[config.mk]
export PLATFORM = ihp-sg13g2
export DESIGN_NAME = lsu
export DESIGN_NICKNAME = d
export VERILOG_FILES = /design/src/rtl/lsu_pkg.sv /design/src/rtl/lsu_load_align.sv /design/src/rtl/lsu.sv
export SDC_FILE = /design/constraint.sdc
export NUM_CORES = 1
export LEC_CHECK = 0
export BUFFER_PORTS_ARGS = -buffer_cell sg13g2_buf_2
export CORE_AREA = 20 20 180 151
export DETAILED_ROUTE_END_ITERATION = 8
export DIE_AREA = 0 0 200 171
export PLACE_DENSITY = 0.95
export SLEW_MARGIN = 20
export SYNTH_ARGS = -nofsm -noshare
export SYNTH_HDL_FRONTEND = slang
export SYNTH_SLANG_ARGS = --single-unit
[constraint.sdc]
create_clock -name clk -period 3.3 [get_ports clk]
set_clock_uncertainty 0.05 [all_clocks]
set_input_delay 0.165 -clock clk [delete_from_list [all_inputs] [get_ports clk]]
set_output_delay 0.165 -clock clk [all_outputs]
set_load 0.03 [all_outputs]
[src/rtl/lsu_pkg.sv]
// Shared constants and lane helpers for the MEM-stage load/store unit.
package lsu_pkg;

    localparam int LSU_LB  = 0;
    localparam int LSU_LBU = 1;
    localparam int LSU_LH  = 2;
    localparam int LSU_LHU = 3;
    localparam int LSU_LW  = 4;
    localparam int LSU_SB  = 5;
    localparam int LSU_SH  = 6;
    localparam int LSU_SW  = 7;

    localparam logic [1:0] SIZE_BYTE = 2'd0;
    localparam logic [1:0] SIZE_HALF = 2'd1;
    localparam logic [1:0] SIZE_WORD = 2'd2;

    localparam logic [4:0] EXC_ADEL = 5'h04;
    localparam logic [4:0] EXC_ADES = 5'h05;

    typedef enum logic [1:0] {
        ST_IDLE = 2'd0,
        ST_REQ  = 2'd1,
        ST_WAIT = 2'd2,
        ST_DONE = 2'd3
    } lsu_state_e;

    function automatic logic is_store(input logic [7:0] op);
        return op[LSU_SB] | op[LSU_SH] | op[LSU_SW];
    endfunction

    function automatic logic is_word(input logic [7:0] op);
        return op[LSU_LW] | op[LSU_SW];
    endfunction

    function automatic logic is_half(input logic [7:0] op);
        return op[LSU_LH] | op[LSU_LHU] | op[LSU_SH];
    endfunction

    function automatic logic is_misaligned(input logic [7:0] op, input logic [1:0] a);
        if (is_word(op)) begin
            return (a != 2'b00);
        end else if (is_half(op)) begin
            return a[0];
        end else begin
            return 1'b0;
        end
    endfunction

    function automatic logic [1:0] op_size(input logic [7:0] op);
        if (is_word(op)) begin
            return SIZE_WORD;
        end else if (is_half(op)) begin
            return SIZE_HALF;
        end else begin
            return SIZE_BYTE;
        end
    endfunction

    function automatic logic [3:0] store_wstrb(input logic [7:0] op, input logic [1:0] a);
        if (op[LSU_SW]) begin
            return 4'b1111;
        end else if (op[LSU_SH]) begin
            return a[1] ? 4'b1100 : 4'b0011;
        end else if (op[LSU_SB]) begin
            return 4'b0001 << a;
        end else begin
            return 4'b0000;
        end
    endfunction

    function automatic logic [31:0] store_wdata(input logic [7:0] op, input logic [31:0] b);
        if (op[LSU_SB]) begin
            return {4{b[7:0]}};
        end else if (op[LSU_SH]) begin
            return {2{b[15:0]}};
        end else begin
            return b;
        end
    endfunction

endpackage

[src/rtl/lsu_load_align.sv]
// Selects the addressed byte/halfword of a read word and sign- or zero-extends it.
module load_align
    import lsu_pkg::*;
(
    input  logic [7:0]  op,
    input  logic [1:0]  addr,
    input  logic [31:0] rdata,
    output logic [31:0] result
);

    logic [7:0]  byte_s;
    logic [15:0] half_s;

    // Lane select and extension; stores produce zero.
    always_comb begin
        byte_s = 8'h00;
        half_s = addr[1] ? rdata[31:16] : rdata[15:0];
        case (addr)
            2'd0:    byte_s = rdata[7:0];
            2'd1:    byte_s = rdata[15:8];
            2'd2:    byte_s = rdata[23:16];
            2'd3:    byte_s = rdata[31:24];
            default: byte_s = 8'h00;
        endcase
        result = 32'h0000_0000;
        if (op[LSU_SB] | op[LSU_SH] | op[LSU_SW]) begin
            result = 32'h0000_0000;
        end else if (op[LSU_LB]) begin
            result = {{24{byte_s[7]}}, byte_s};
        end else if (op[LSU_LBU]) begin
            result = {24'h00_0000, byte_s};
        end else if (op[LSU_LH]) begin
            result = {{16{half_s[15]}}, half_s};
        end else if (op[LSU_LHU]) begin
            result = {16'h0000, half_s};
        end else if (op[LSU_LW]) begin
            result = rdata;
        end else begin
            result = 32'h0000_0000;
        end
    end

endmodule

[src/rtl/lsu.sv]
// MEM-stage load/store unit: one op at a time over an SRAM-like req/addr_ok/data_ok bus.
module lsu
    import lsu_pkg::*;
#(
    parameter int ADDR_WIDTH = 32
) (
    input  logic                  clk,
    input  logic                  resetn,
    input  logic                  in_valid,
    output logic                  in_ready,
    input  logic [7:0]            in_op,
    input  logic [ADDR_WIDTH-1:0] in_addr,
    input  logic [31:0]           in_wdata,
    input  logic                  flush,
    output logic                  data_req,
    output logic                  data_wr,
    output logic [1:0]            data_size,
    output logic [ADDR_WIDTH-1:0] data_addr,
    output logic [3:0]            data_wstrb,
    output logic [31:0]           data_wdata,
    input  logic                  data_addr_ok,
    input  logic                  data_data_ok,
    input  logic [31:0]           data_rdata,
    output logic                  out_valid,
    input  logic                  out_ready,
    output logic [31:0]           out_rdata,
    output logic                  out_exc,
    output logic [4:0]            out_exc_code,
    output logic [ADDR_WIDTH-1:0] out_badvaddr
);

    lsu_state_e            state_r;
    logic                  cancel_r;
    logic [7:0]            op_r;
    logic [ADDR_WIDTH-1:0] addr_r;
    logic                  wr_r;
    logic [1:0]            size_r;
    logic [3:0]            wstrb_r;
    logic [31:0]           wdata_r;
    logic                  data_req_r;
    logic                  out_valid_r;
    logic [31:0]           out_rdata_r;
    logic                  out_exc_r;
    logic [4:0]            out_exc_code_r;
    logic [ADDR_WIDTH-1:0] out_badvaddr_r;
    logic [31:0]           align_s;

    load_align u_align (
        .op     (op_r),
        .addr   (addr_r[1:0]),
        .rdata  (data_rdata),
        .result (align_s)
    );

    // Control FSM; bus request fields are captured once at accept and held until addr_ok.
    always_ff @(posedge clk or negedge resetn) begin
        if (!resetn) begin
            state_r        <= ST_IDLE;
            cancel_r       <= 1'b0;
            op_r           <= 8'h00;
            addr_r         <= '0;
            wr_r           <= 1'b0;
            size_r         <= SIZE_BYTE;
            wstrb_r        <= 4'b0000;
            wdata_r        <= 32'h0000_0000;
            data_req_r     <= 1'b0;
            out_valid_r    <= 1'b0;
            out_rdata_r    <= 32'h0000_0000;
            out_exc_r      <= 1'b0;
            out_exc_code_r <= 5'h00;
            out_badvaddr_r <= '0;
        end else begin
            case (state_r)
                ST_IDLE: begin
                    if (!flush && in_valid) begin
                        op_r           <= in_op;
                        addr_r         <= in_addr;
                        wr_r           <= is_store(in_op);
                        size_r         <= op_size(in_op);
                        wstrb_r        <= store_wstrb(in_op, in_addr[1:0]);
                        wdata_r        <= store_wdata(in_op, in_wdata);
                        out_rdata_r    <= 32'h0000_0000;
                        out_badvaddr_r <= in_addr;
                        if (is_misaligned(in_op, in_addr[1:0])) begin
                            state_r        <= ST_DONE;
                            out_valid_r    <= 1'b1;
                            out_exc_r      <= 1'b1;
                            out_exc_code_r <= is_store(in_op) ? EXC_ADES : EXC_ADEL;
                        end else begin
                            state_r        <= ST_REQ;
                            data_req_r     <= 1'b1;
                            out_exc_r      <= 1'b0;
                            out_exc_code_r <= 5'h00;
                        end
                    end
                end
                ST_REQ: begin
                    if (flush) begin
                        cancel_r <= 1'b1;
                    end
                    if (data_addr_ok) begin
                        data_req_r <= 1'b0;
                        state_r    <= ST_WAIT;
                    end
                end
                ST_WAIT: begin
                    if (data_data_ok) begin
                        cancel_r <= 1'b0;
                        if (flush || cancel_r) begin
                            state_r <= ST_IDLE;
                        end else begin
                            state_r     <= ST_DONE;
                            out_valid_r <= 1'b1;
                            out_rdata_r <= wr_r ? 32'h0000_0000 : align_s;
                        end
                    end else if (flush) begin
                        cancel_r <= 1'b1;
                    end
                end
                ST_DONE: begin
                    if (flush || out_ready) begin
                        state_r     <= ST_IDLE;
                        out_valid_r <= 1'b0;
                        out_exc_r   <= 1'b0;
                    end
                end
                default: begin
                    state_r     <= ST_IDLE;
                    cancel_r    <= 1'b0;
                    data_req_r  <= 1'b0;
                    out_valid_r <= 1'b0;
                    out_exc_r   <= 1'b0;
                end
            endcase
        end
    end

    assign in_ready     = (state_r == ST_IDLE);
    assign data_req     = data_req_r;
    assign data_wr      = wr_r;
    assign data_size    = size_r;
    assign data_addr    = addr_r;
    assign data_wstrb   = wstrb_r;
    assign data_wdata   = wdata_r;
    assign out_valid    = out_valid_r;
    assign out_rdata    = out_rdata_r;
    assign out_exc      = out_exc_r;
    assign out_exc_code = out_exc_code_r;
    assign out_badvaddr = out_badvaddr_r;

endmodule
==> results of run 1 <==
logic make-up (layout without fill, tap and decap cells):
logic type | after synthesis | in the layout | synth area share
AND/OR/NAND/NOR | 159 | 159 | 0.124
multiplexers | 63 | 63 | 0.120
other | 1 | 3 | 0.000671
AO/OA/AOI/OAI | 140 | 140 | 0.126
flip-flops | 119 | 119 | 0.539
buffers and inverters | 87 | 449 | 0.0905
cell type report:
class | count | area [sq um] | area share
multi-input combinational | 362 | 4000 | 0.262
sequential | 119 | 5830 | 0.382
timing repair buffer | 384 | 3820 | 0.250
tie | 3 | 21.8 | 0.00143
inverter | 7 | 38.1 | 0.00250
clock inverter | 9 | 49.0 | 0.00321
clock buffer | 49 | 1500 | 0.0985
metrics by stage:
step                      total power [mW]   util  hold WS, ns  worst slack [ns]
after global routing                  7.62  0.766      0.00800              1.49
after detailed placement              5.27  0.636        0.227              1.67
final                                 7.36  0.766       0.0144              1.60
after floorplan                       4.54      -        0.211              2.08
after CTS                             7.32  0.766      0.00331              1.66
after global placement                5.21  0.636        0.221              1.69
worst max-delay path by stage:
stage / start / cells past startpoint / endpoint
after global routing: state_r[0] / 9 / data_wdata[26]
final: state_r[0] / 9 / data_wdata[26]
after floorplan: out_badvaddr[1] / 7 / out_rdata[4]
after CTS: flush / 8 / out_badvaddr[11]
after global placement: flush / 7 / out_badvaddr[7]
after detailed placement: flush / 7 / out_badvaddr[9]
per-layer routing:
| layer | vias up | track usage |
|---|---|---|
| Metal5 | - | 0 |
| Metal4 | 4 | 0.00893 |
| Metal1 | 2757 | - |
| Metal3 | 286 | 0.166 |
| Metal2 | 2702 | 0.306 |
synth_stat cells:
cell      number  share of area
a21o_1        12          0.014
a21oi_1       59          0.049
a221oi_1       8          0.011
a22oi_1        3         0.0030
and3_1         1         0.0012
buf_1         49          0.033
buf_16         3          0.013
buf_2          7         0.0059
buf_4         12          0.016
buf_8          9          0.020
dfrbpq_1     119           0.54
inv_1          7         0.0035
mux2_1        55          0.092
mux4_1         8          0.028
nand2_1       75          0.050
nand2_2        1         0.0010
nand2b_1      12          0.010
nand3_1       11         0.0092
nand3b_1       1         0.0012
nor2_1        18          0.012
nor2_2         1         0.0010
nor2b_1       16          0.013
nor3_1         7         0.0059
nor3_2         5         0.0075
nor4_1         1         0.0010
nor4_2         1         0.0020
o21ai_1       58          0.049
or2_1          8         0.0067
or3_1          1         0.0012
tielo          1        0.00067
power by group:
group / internal, mW / switching, mW
Clock: 1.44 / 0.554
Combinational: 0.900 / 1.43
Sequential: 2.76 / 0.271
critical path, cell delays in order, from the launching register on:
cell and delay, ns:
dfrbpq_1 0.24, or2_1 0.12, or2_1 0.12, or2_1 0.16, buf_1 0.20, buf_1 0.17
buf_1 0.16, buf_1 0.19, nand2_1 0.10, o21ai_1 0.07
flip-flops by register name, summed over array words and instances, names as in the netlist:
name	cells
data_wdata	32
out_badvaddr	32
out_rdata	32
op_r	8
data_wstrb	4
data_size	2
out_exc_code	2
state_r	2
cancel_r	1
data_req	1
data_wr	1
out_exc	1
out_valid	1
timing repair:
item | CTS | global route
hold buffers | 64 | 0
endpoints found under the hold margin | 68 | 0
setup buffers | 0 | 0
==> impl_metrics.yaml, run 1 <==
run_status:
  outcome: "finished, violations left"
  violations: "max-fanout violations"
sta:
  fmax_mhz: 588
  fin_tns_setup_ns: 0
  drv_fanout: 1
  finalHoldViolCount: 0
  worstMarginPinSlew_ns: 0.379
  finalCriticalPeriod_ns: 1.70
  final.period_utilization: 0.516
  setup_viol_count_final: 0
  drv_slew: 0
  rsz0062_at_grt: "false"
  slew_headroom: 0.849
critical_path:
  timing.rr.end: "data_wdata[26]"
  startpoint_type: "flip-flop"
  reg2reg_from: "state_r[0]"
  cp_data_required_time_ns: 3.47
  end_kind: "flip-flop"
  cp.arrival_ns: 1.87
  crit_type: "reg -> reg"
  rrSetupSlack_ns: 1.60
  reg2reg_depth: 9
  crit_fanout: 8
synthesis:
  avgSynthCellArea_sq_um: 19.0
  synth_area_sq_mm: 0.0108
  seq_area_frac_synth: 0.539
  ys_seq_elements: 119
  yosysWarnings: 1
  synthCells: 569
  synth_cell_types: 30
min_path:
  min_path_cells: 2
  hold_end: "op_r[6]"
  hold_start: "in_op[6]"
  min_path_type: "in -> reg"
route:
  routed_wirelength_mm: 30.7
  dr_wl_metal4_mm: 2.09
  dr.pass1.iters: 4
  vias_per_cell: 6.16
  wl_per_cell_um: 32.9
  route.detailed.drc: 0
  ant_nets: 0
  route.metal3.wl_mm: 12.8
  highest_layer: "Metal5"
  drt_iter0_drc: 435
  wl_metal2_mm: 15.8
  route.vias.total: 5749
cells_and_area:
  final_common_cell: "buf_2"
  fin_nets: 1037
  finalNonFillerCells: 933
  final_area_sq_mm: 0.0153
  fillers: 728
  antenna_cells_inserted: 0
  area_growth_syn_to_layout_pct: 41.1
  drive_above_1_share: 0.330
  mostFrequentLayoutCells: "251 x buf_2, 119 x dfrbpq_1, 75 x nand2_1, 69 x buf_1, 64 x dlygate4sd3_1"
power_and_ir_drop:
  power_density_mw_per_mm2: 482
  total_leakage_power_nw: 456
  vdd_drop_max_mv: 6.22
clock_tree:
  cts_root_buffer: "buf_8"
  h-tree-depth: 5
  cts_tree: "done"
  clockBufferDepth: 3
  cts_resized: 0
  path_clk_slew_ns: 0.02
  cts.sinks: 119
  clkLatencyLatePin_ns: 0.36
  cts-buffers-inserted: 49
place:
  io_buffers: 251
  placed_area_sq_mm: 0.0127
  hpwl_mm: 21.9
  gp_congestion: 0.548
  place_inst: 811
floorplan:
  taps: 0
  die_w_um: 200
  core-area_sq_mm: 0.0199
  die_h_um: 171
  start_util: 0.543
  ioPinCount: 255
  rows: 33
  dieArea_sq_mm: 0.0342
job:
  timing.max_cap.violations: 0
global_route:
  grt_antenna_before_repair: 0
  grt_max_degree: 17
  grt_overflow: 0
  grt_pass1_wl_mm: 44.0
  track_usage: 0.116
  grt_pass1_vias: 5724
Note: power is estimated with default switching activity, not from simulation.
==> run 2: changes to the inputs <==
--- a/config.mk
+++ b/config.mk
@@ -5,11 +5,12 @@
 export SDC_FILE = /design/constraint.sdc
 export NUM_CORES = 1
 export LEC_CHECK = 0
+export ABC_AREA = 1
 export BUFFER_PORTS_ARGS = -buffer_cell sg13g2_buf_2
-export CORE_AREA = 20 20 180 151
+export CORE_AREA = 20 20 185 155
 export DETAILED_ROUTE_END_ITERATION = 8
-export DIE_AREA = 0 0 200 171
-export PLACE_DENSITY = 0.95
+export DIE_AREA = 0 0 205 175
+export PLACE_DENSITY = 0.94
 export SLEW_MARGIN = 20
 export SYNTH_ARGS = -nofsm -noshare
 export SYNTH_HDL_FRONTEND = slang
==> constraint.sdc (replaced) <==
create_clock -name clk -period 1.7 [get_ports clk]
set_clock_uncertainty 0.05 [all_clocks]
set_input_delay 0.085 -clock clk [delete_from_list [all_inputs] [get_ports clk]]
set_output_delay 0.085 -clock clk [all_outputs]
set_load 0.03 [all_outputs]
==> impl_metrics.yaml, run 2 <==
run_status:
  outcome: "finished, violations left"
  violations: "max-fanout violations"
power_and_ir_drop:
  p_clk_frac: 0.264
  seqPwrFrac: 0.392
  power_switching_share: 0.341
  vdd_drop_max_mv: 42.0
  p_comb_frac: 0.344
  power_density_mw_per_mm2: 926
  p_int_mw: 10.0
  total_leakage_power_nw: 520
  finalPower_mw: 15.2
  p_sw_mw: 5.19
synthesis:
  ys_seq_elements: 119
  synth_common_cells: "181 x nand2_1, 119 x dfrbpq_1, 68 x a21oi_1"
  synth_area_sq_mm: 0.0109
  yosysWarnings: 1
  synth_cell_types: 26
  synth.top_cell.area_share: 0.533
  synthCells: 687
  yosysMostFrequentCell: "nand2_1"
  synthTopCellsByArea: "dfrbpq_1 53%, nand2_1 12%, mux2_1 6.6%"
  avgSynthCellArea_sq_um: 15.9
  synth-main-ff-cell: "dfrbpq_1"
  synth_top_area_cell: "dfrbpq_1"
  seq_area_frac_synth: 0.533
place:
  place_inst: 945
  gp_congestion: 0.643
  io_buffers: 251
  hpwl_mm: 23.6
  placed_area_sq_mm: 0.0131
route:
  route.metal3.wl_mm: 16.9
  routed_wirelength_mm: 40.1
  dr.pass1.iters: 5
  route.detailed.drc: 0
  dr_wl_metal4_mm: 4.74
  ant_nets: 0
  route.vias.total: 7161
  vias_per_cell: 6.46
  wl_per_cell_um: 36.1
  wl_metal2_mm: 18.3
  drt_iter0_drc: 815
critical_path:
  startpoint_type: "flip-flop"
  crit_buf_inv: 3
  cp.arrival_ns: 1.86
  cp_data_required_time_ns: 1.89
  end_kind: "flip-flop"
  critPathTopFamily: "buffers and inverters"
  crit_type: "reg -> reg"
  crit_chain: "nor2_2 > nand2_2 > buf_1 > buf_2 > a21oi_1 > a22oi_1 > dlygate4sd3_1"
  crit_fanout: 8
  max_stage_delay_ns: 0.40
  cp_slowest_cell: "dlygate4sd3_1"
global_route:
  grt_max_degree: 17
  grt_pass1_wl_mm: 57.6
  grt_pass1_vias: 7011
  grt_antenna_before_repair: 0
  grt_overflow: 0
  track_usage: 0.146
sta:
  fmax_mhz: 599
  setup_viol_count_final: 0
  fin_tns_setup_ns: 0
  finalHoldViolCount: 0
  drv_fanout: 1
  final.period_utilization: 0.981
  slew_headroom: 0.890
  rsz0062_at_grt: "false"
  worstMarginPinSlew_ns: 0.276
  drv_slew: 0
  finalCriticalPeriod_ns: 1.67
cells_and_area:
  antenna_cells_inserted: 0
  multi_input_area_sq_mm: 0.00419
  mostFrequentLayoutCells: "255 x buf_2, 180 x nand2_1, 117 x dfrbpq_1, 106 x dlygate4sd3_1, 70 x buf_1"
  finalNonFillerCells: 1109
  seqCellArea_sq_mm: 0.00583
  drive_above_1_share: 0.294
  fillers: 792
  fin_nets: 1213
  final_area_sq_mm: 0.0164
  final_common_cell: "buf_2"
  area_growth_syn_to_layout_pct: 50.4
floorplan:
  die_w_um: 205
  ioPinCount: 255
  rows: 35
  dieArea_sq_mm: 0.0359
  die_h_um: 175
  taps: 0
  core-area_sq_mm: 0.0218
  start_util: 0.502
clock_tree:
  h-tree-depth: 5
  clkLatencyLatePin_ns: 0.37
  postCtsSetupRepairBufs: 0
  cts_tree: "done"
  path_clk_slew_ns: 0.03
  cts.sinks: 119
  cts_root_buffer: "buf_8"
  cts-buffers-inserted: 49
  clockBufferDepth: 3
min_path:
  min_path_type: "in -> reg"
job:
  timing.max_cap.violations: 0
## run 2: cell types whose count changed in the layout (fill, tap and decap cells not counted), sizes merged, moves of 11 or more
cell / before / now
mux2: 55 / 40
dlygate4sd3: 64 / 106
nand2: 76 / 184
nand3: 11 / 32
inv: 16 / 57
nor3: 12 / 1
nor2b: 16 / 1
## run 2: repair_timing
action                                 4_1_cts  5_1_grt
hold buffers                               106        0
setup endpoints to repair                    0       14
gates resized for setup                      0       10
endpoints found under the hold margin       99        0
## run 2: stage by stage
step	hold WS (ns)	util	worst slack, ns
6_report	0.0121	0.755	0.0316
5_1_grt	0.00372	0.755	0.00572
4_1_cts	0.00258	0.754	0.0175
3_5_place_dp	0.217	0.603	0.347
3_3_place_gp	0.211	0.603	0.438
2_1_floorplan	0.132	-	0.541
## run 2: cell type report
class                      instances  area share
timing repair buffer             432       0.278
multi-input combinational        449       0.255
clock inverter                     9     0.00298
clock buffer                      49      0.0915
sequential                       119       0.355
tie                                3     0.00132
inverter                          48      0.0171
## run 2: cells by family after synthesis
group	Yosys count	share of synthesized area
other	1	0.000663
AND/OR/NAND/NOR	256	0.182
multiplexers	40	0.0663
AO/OA/AOI/OAI	153	0.134
flip-flops	119	0.533
buffers and inverters	118	0.0839
## run 2: metal layers
layer,GRT usage,vias to the layer above,share of wire
Metal5,0,-,0.0015
Metal4,0.0295,15,0.12
Metal3,0.214,618,0.42
Metal2,0.360,3368,0.46
Metal1,-,3160,-
## run 2: path summary, 6_finish.rpt
check | slack (ns) | to | depth (start not counted) | start
worst max register to register | 0.03 | data_wdata[9] | 7 | state_r[0]
worst min-delay path | 0.01 | out_rdata[14] | 5 | data_rdata[30]
max in group asynchronous | 0.69 | data_wstrb[1] | 4 | resetn
worst min register to register | 0.24 | out_rdata[6] | 2 | out_rdata[6]
min in group asynchronous | 0.31 | data_wdata[29] | 2 | resetn
worst max-delay path | 0.03 | data_wdata[9] | 7 | state_r[0]
## run 2: power by group through the flow
stage                     Combinational [mW]  Clock, mW  Sequential (mW)
after detailed placement                4.64          0             5.85
final                                   5.24       4.02             5.97
after global routing                    5.53       4.17             6.04
after floorplan                         2.21          0             6.64
after CTS                               4.96       3.93             5.86
after global placement                  4.54          0             5.83
## run 2: worst min-delay path, stage by stage
cell and delay [ns]:
buf_2 0.08, nor2_1 0.08, o21ai_1 0.07, nand2_1 0.04, nand2_1 0.04
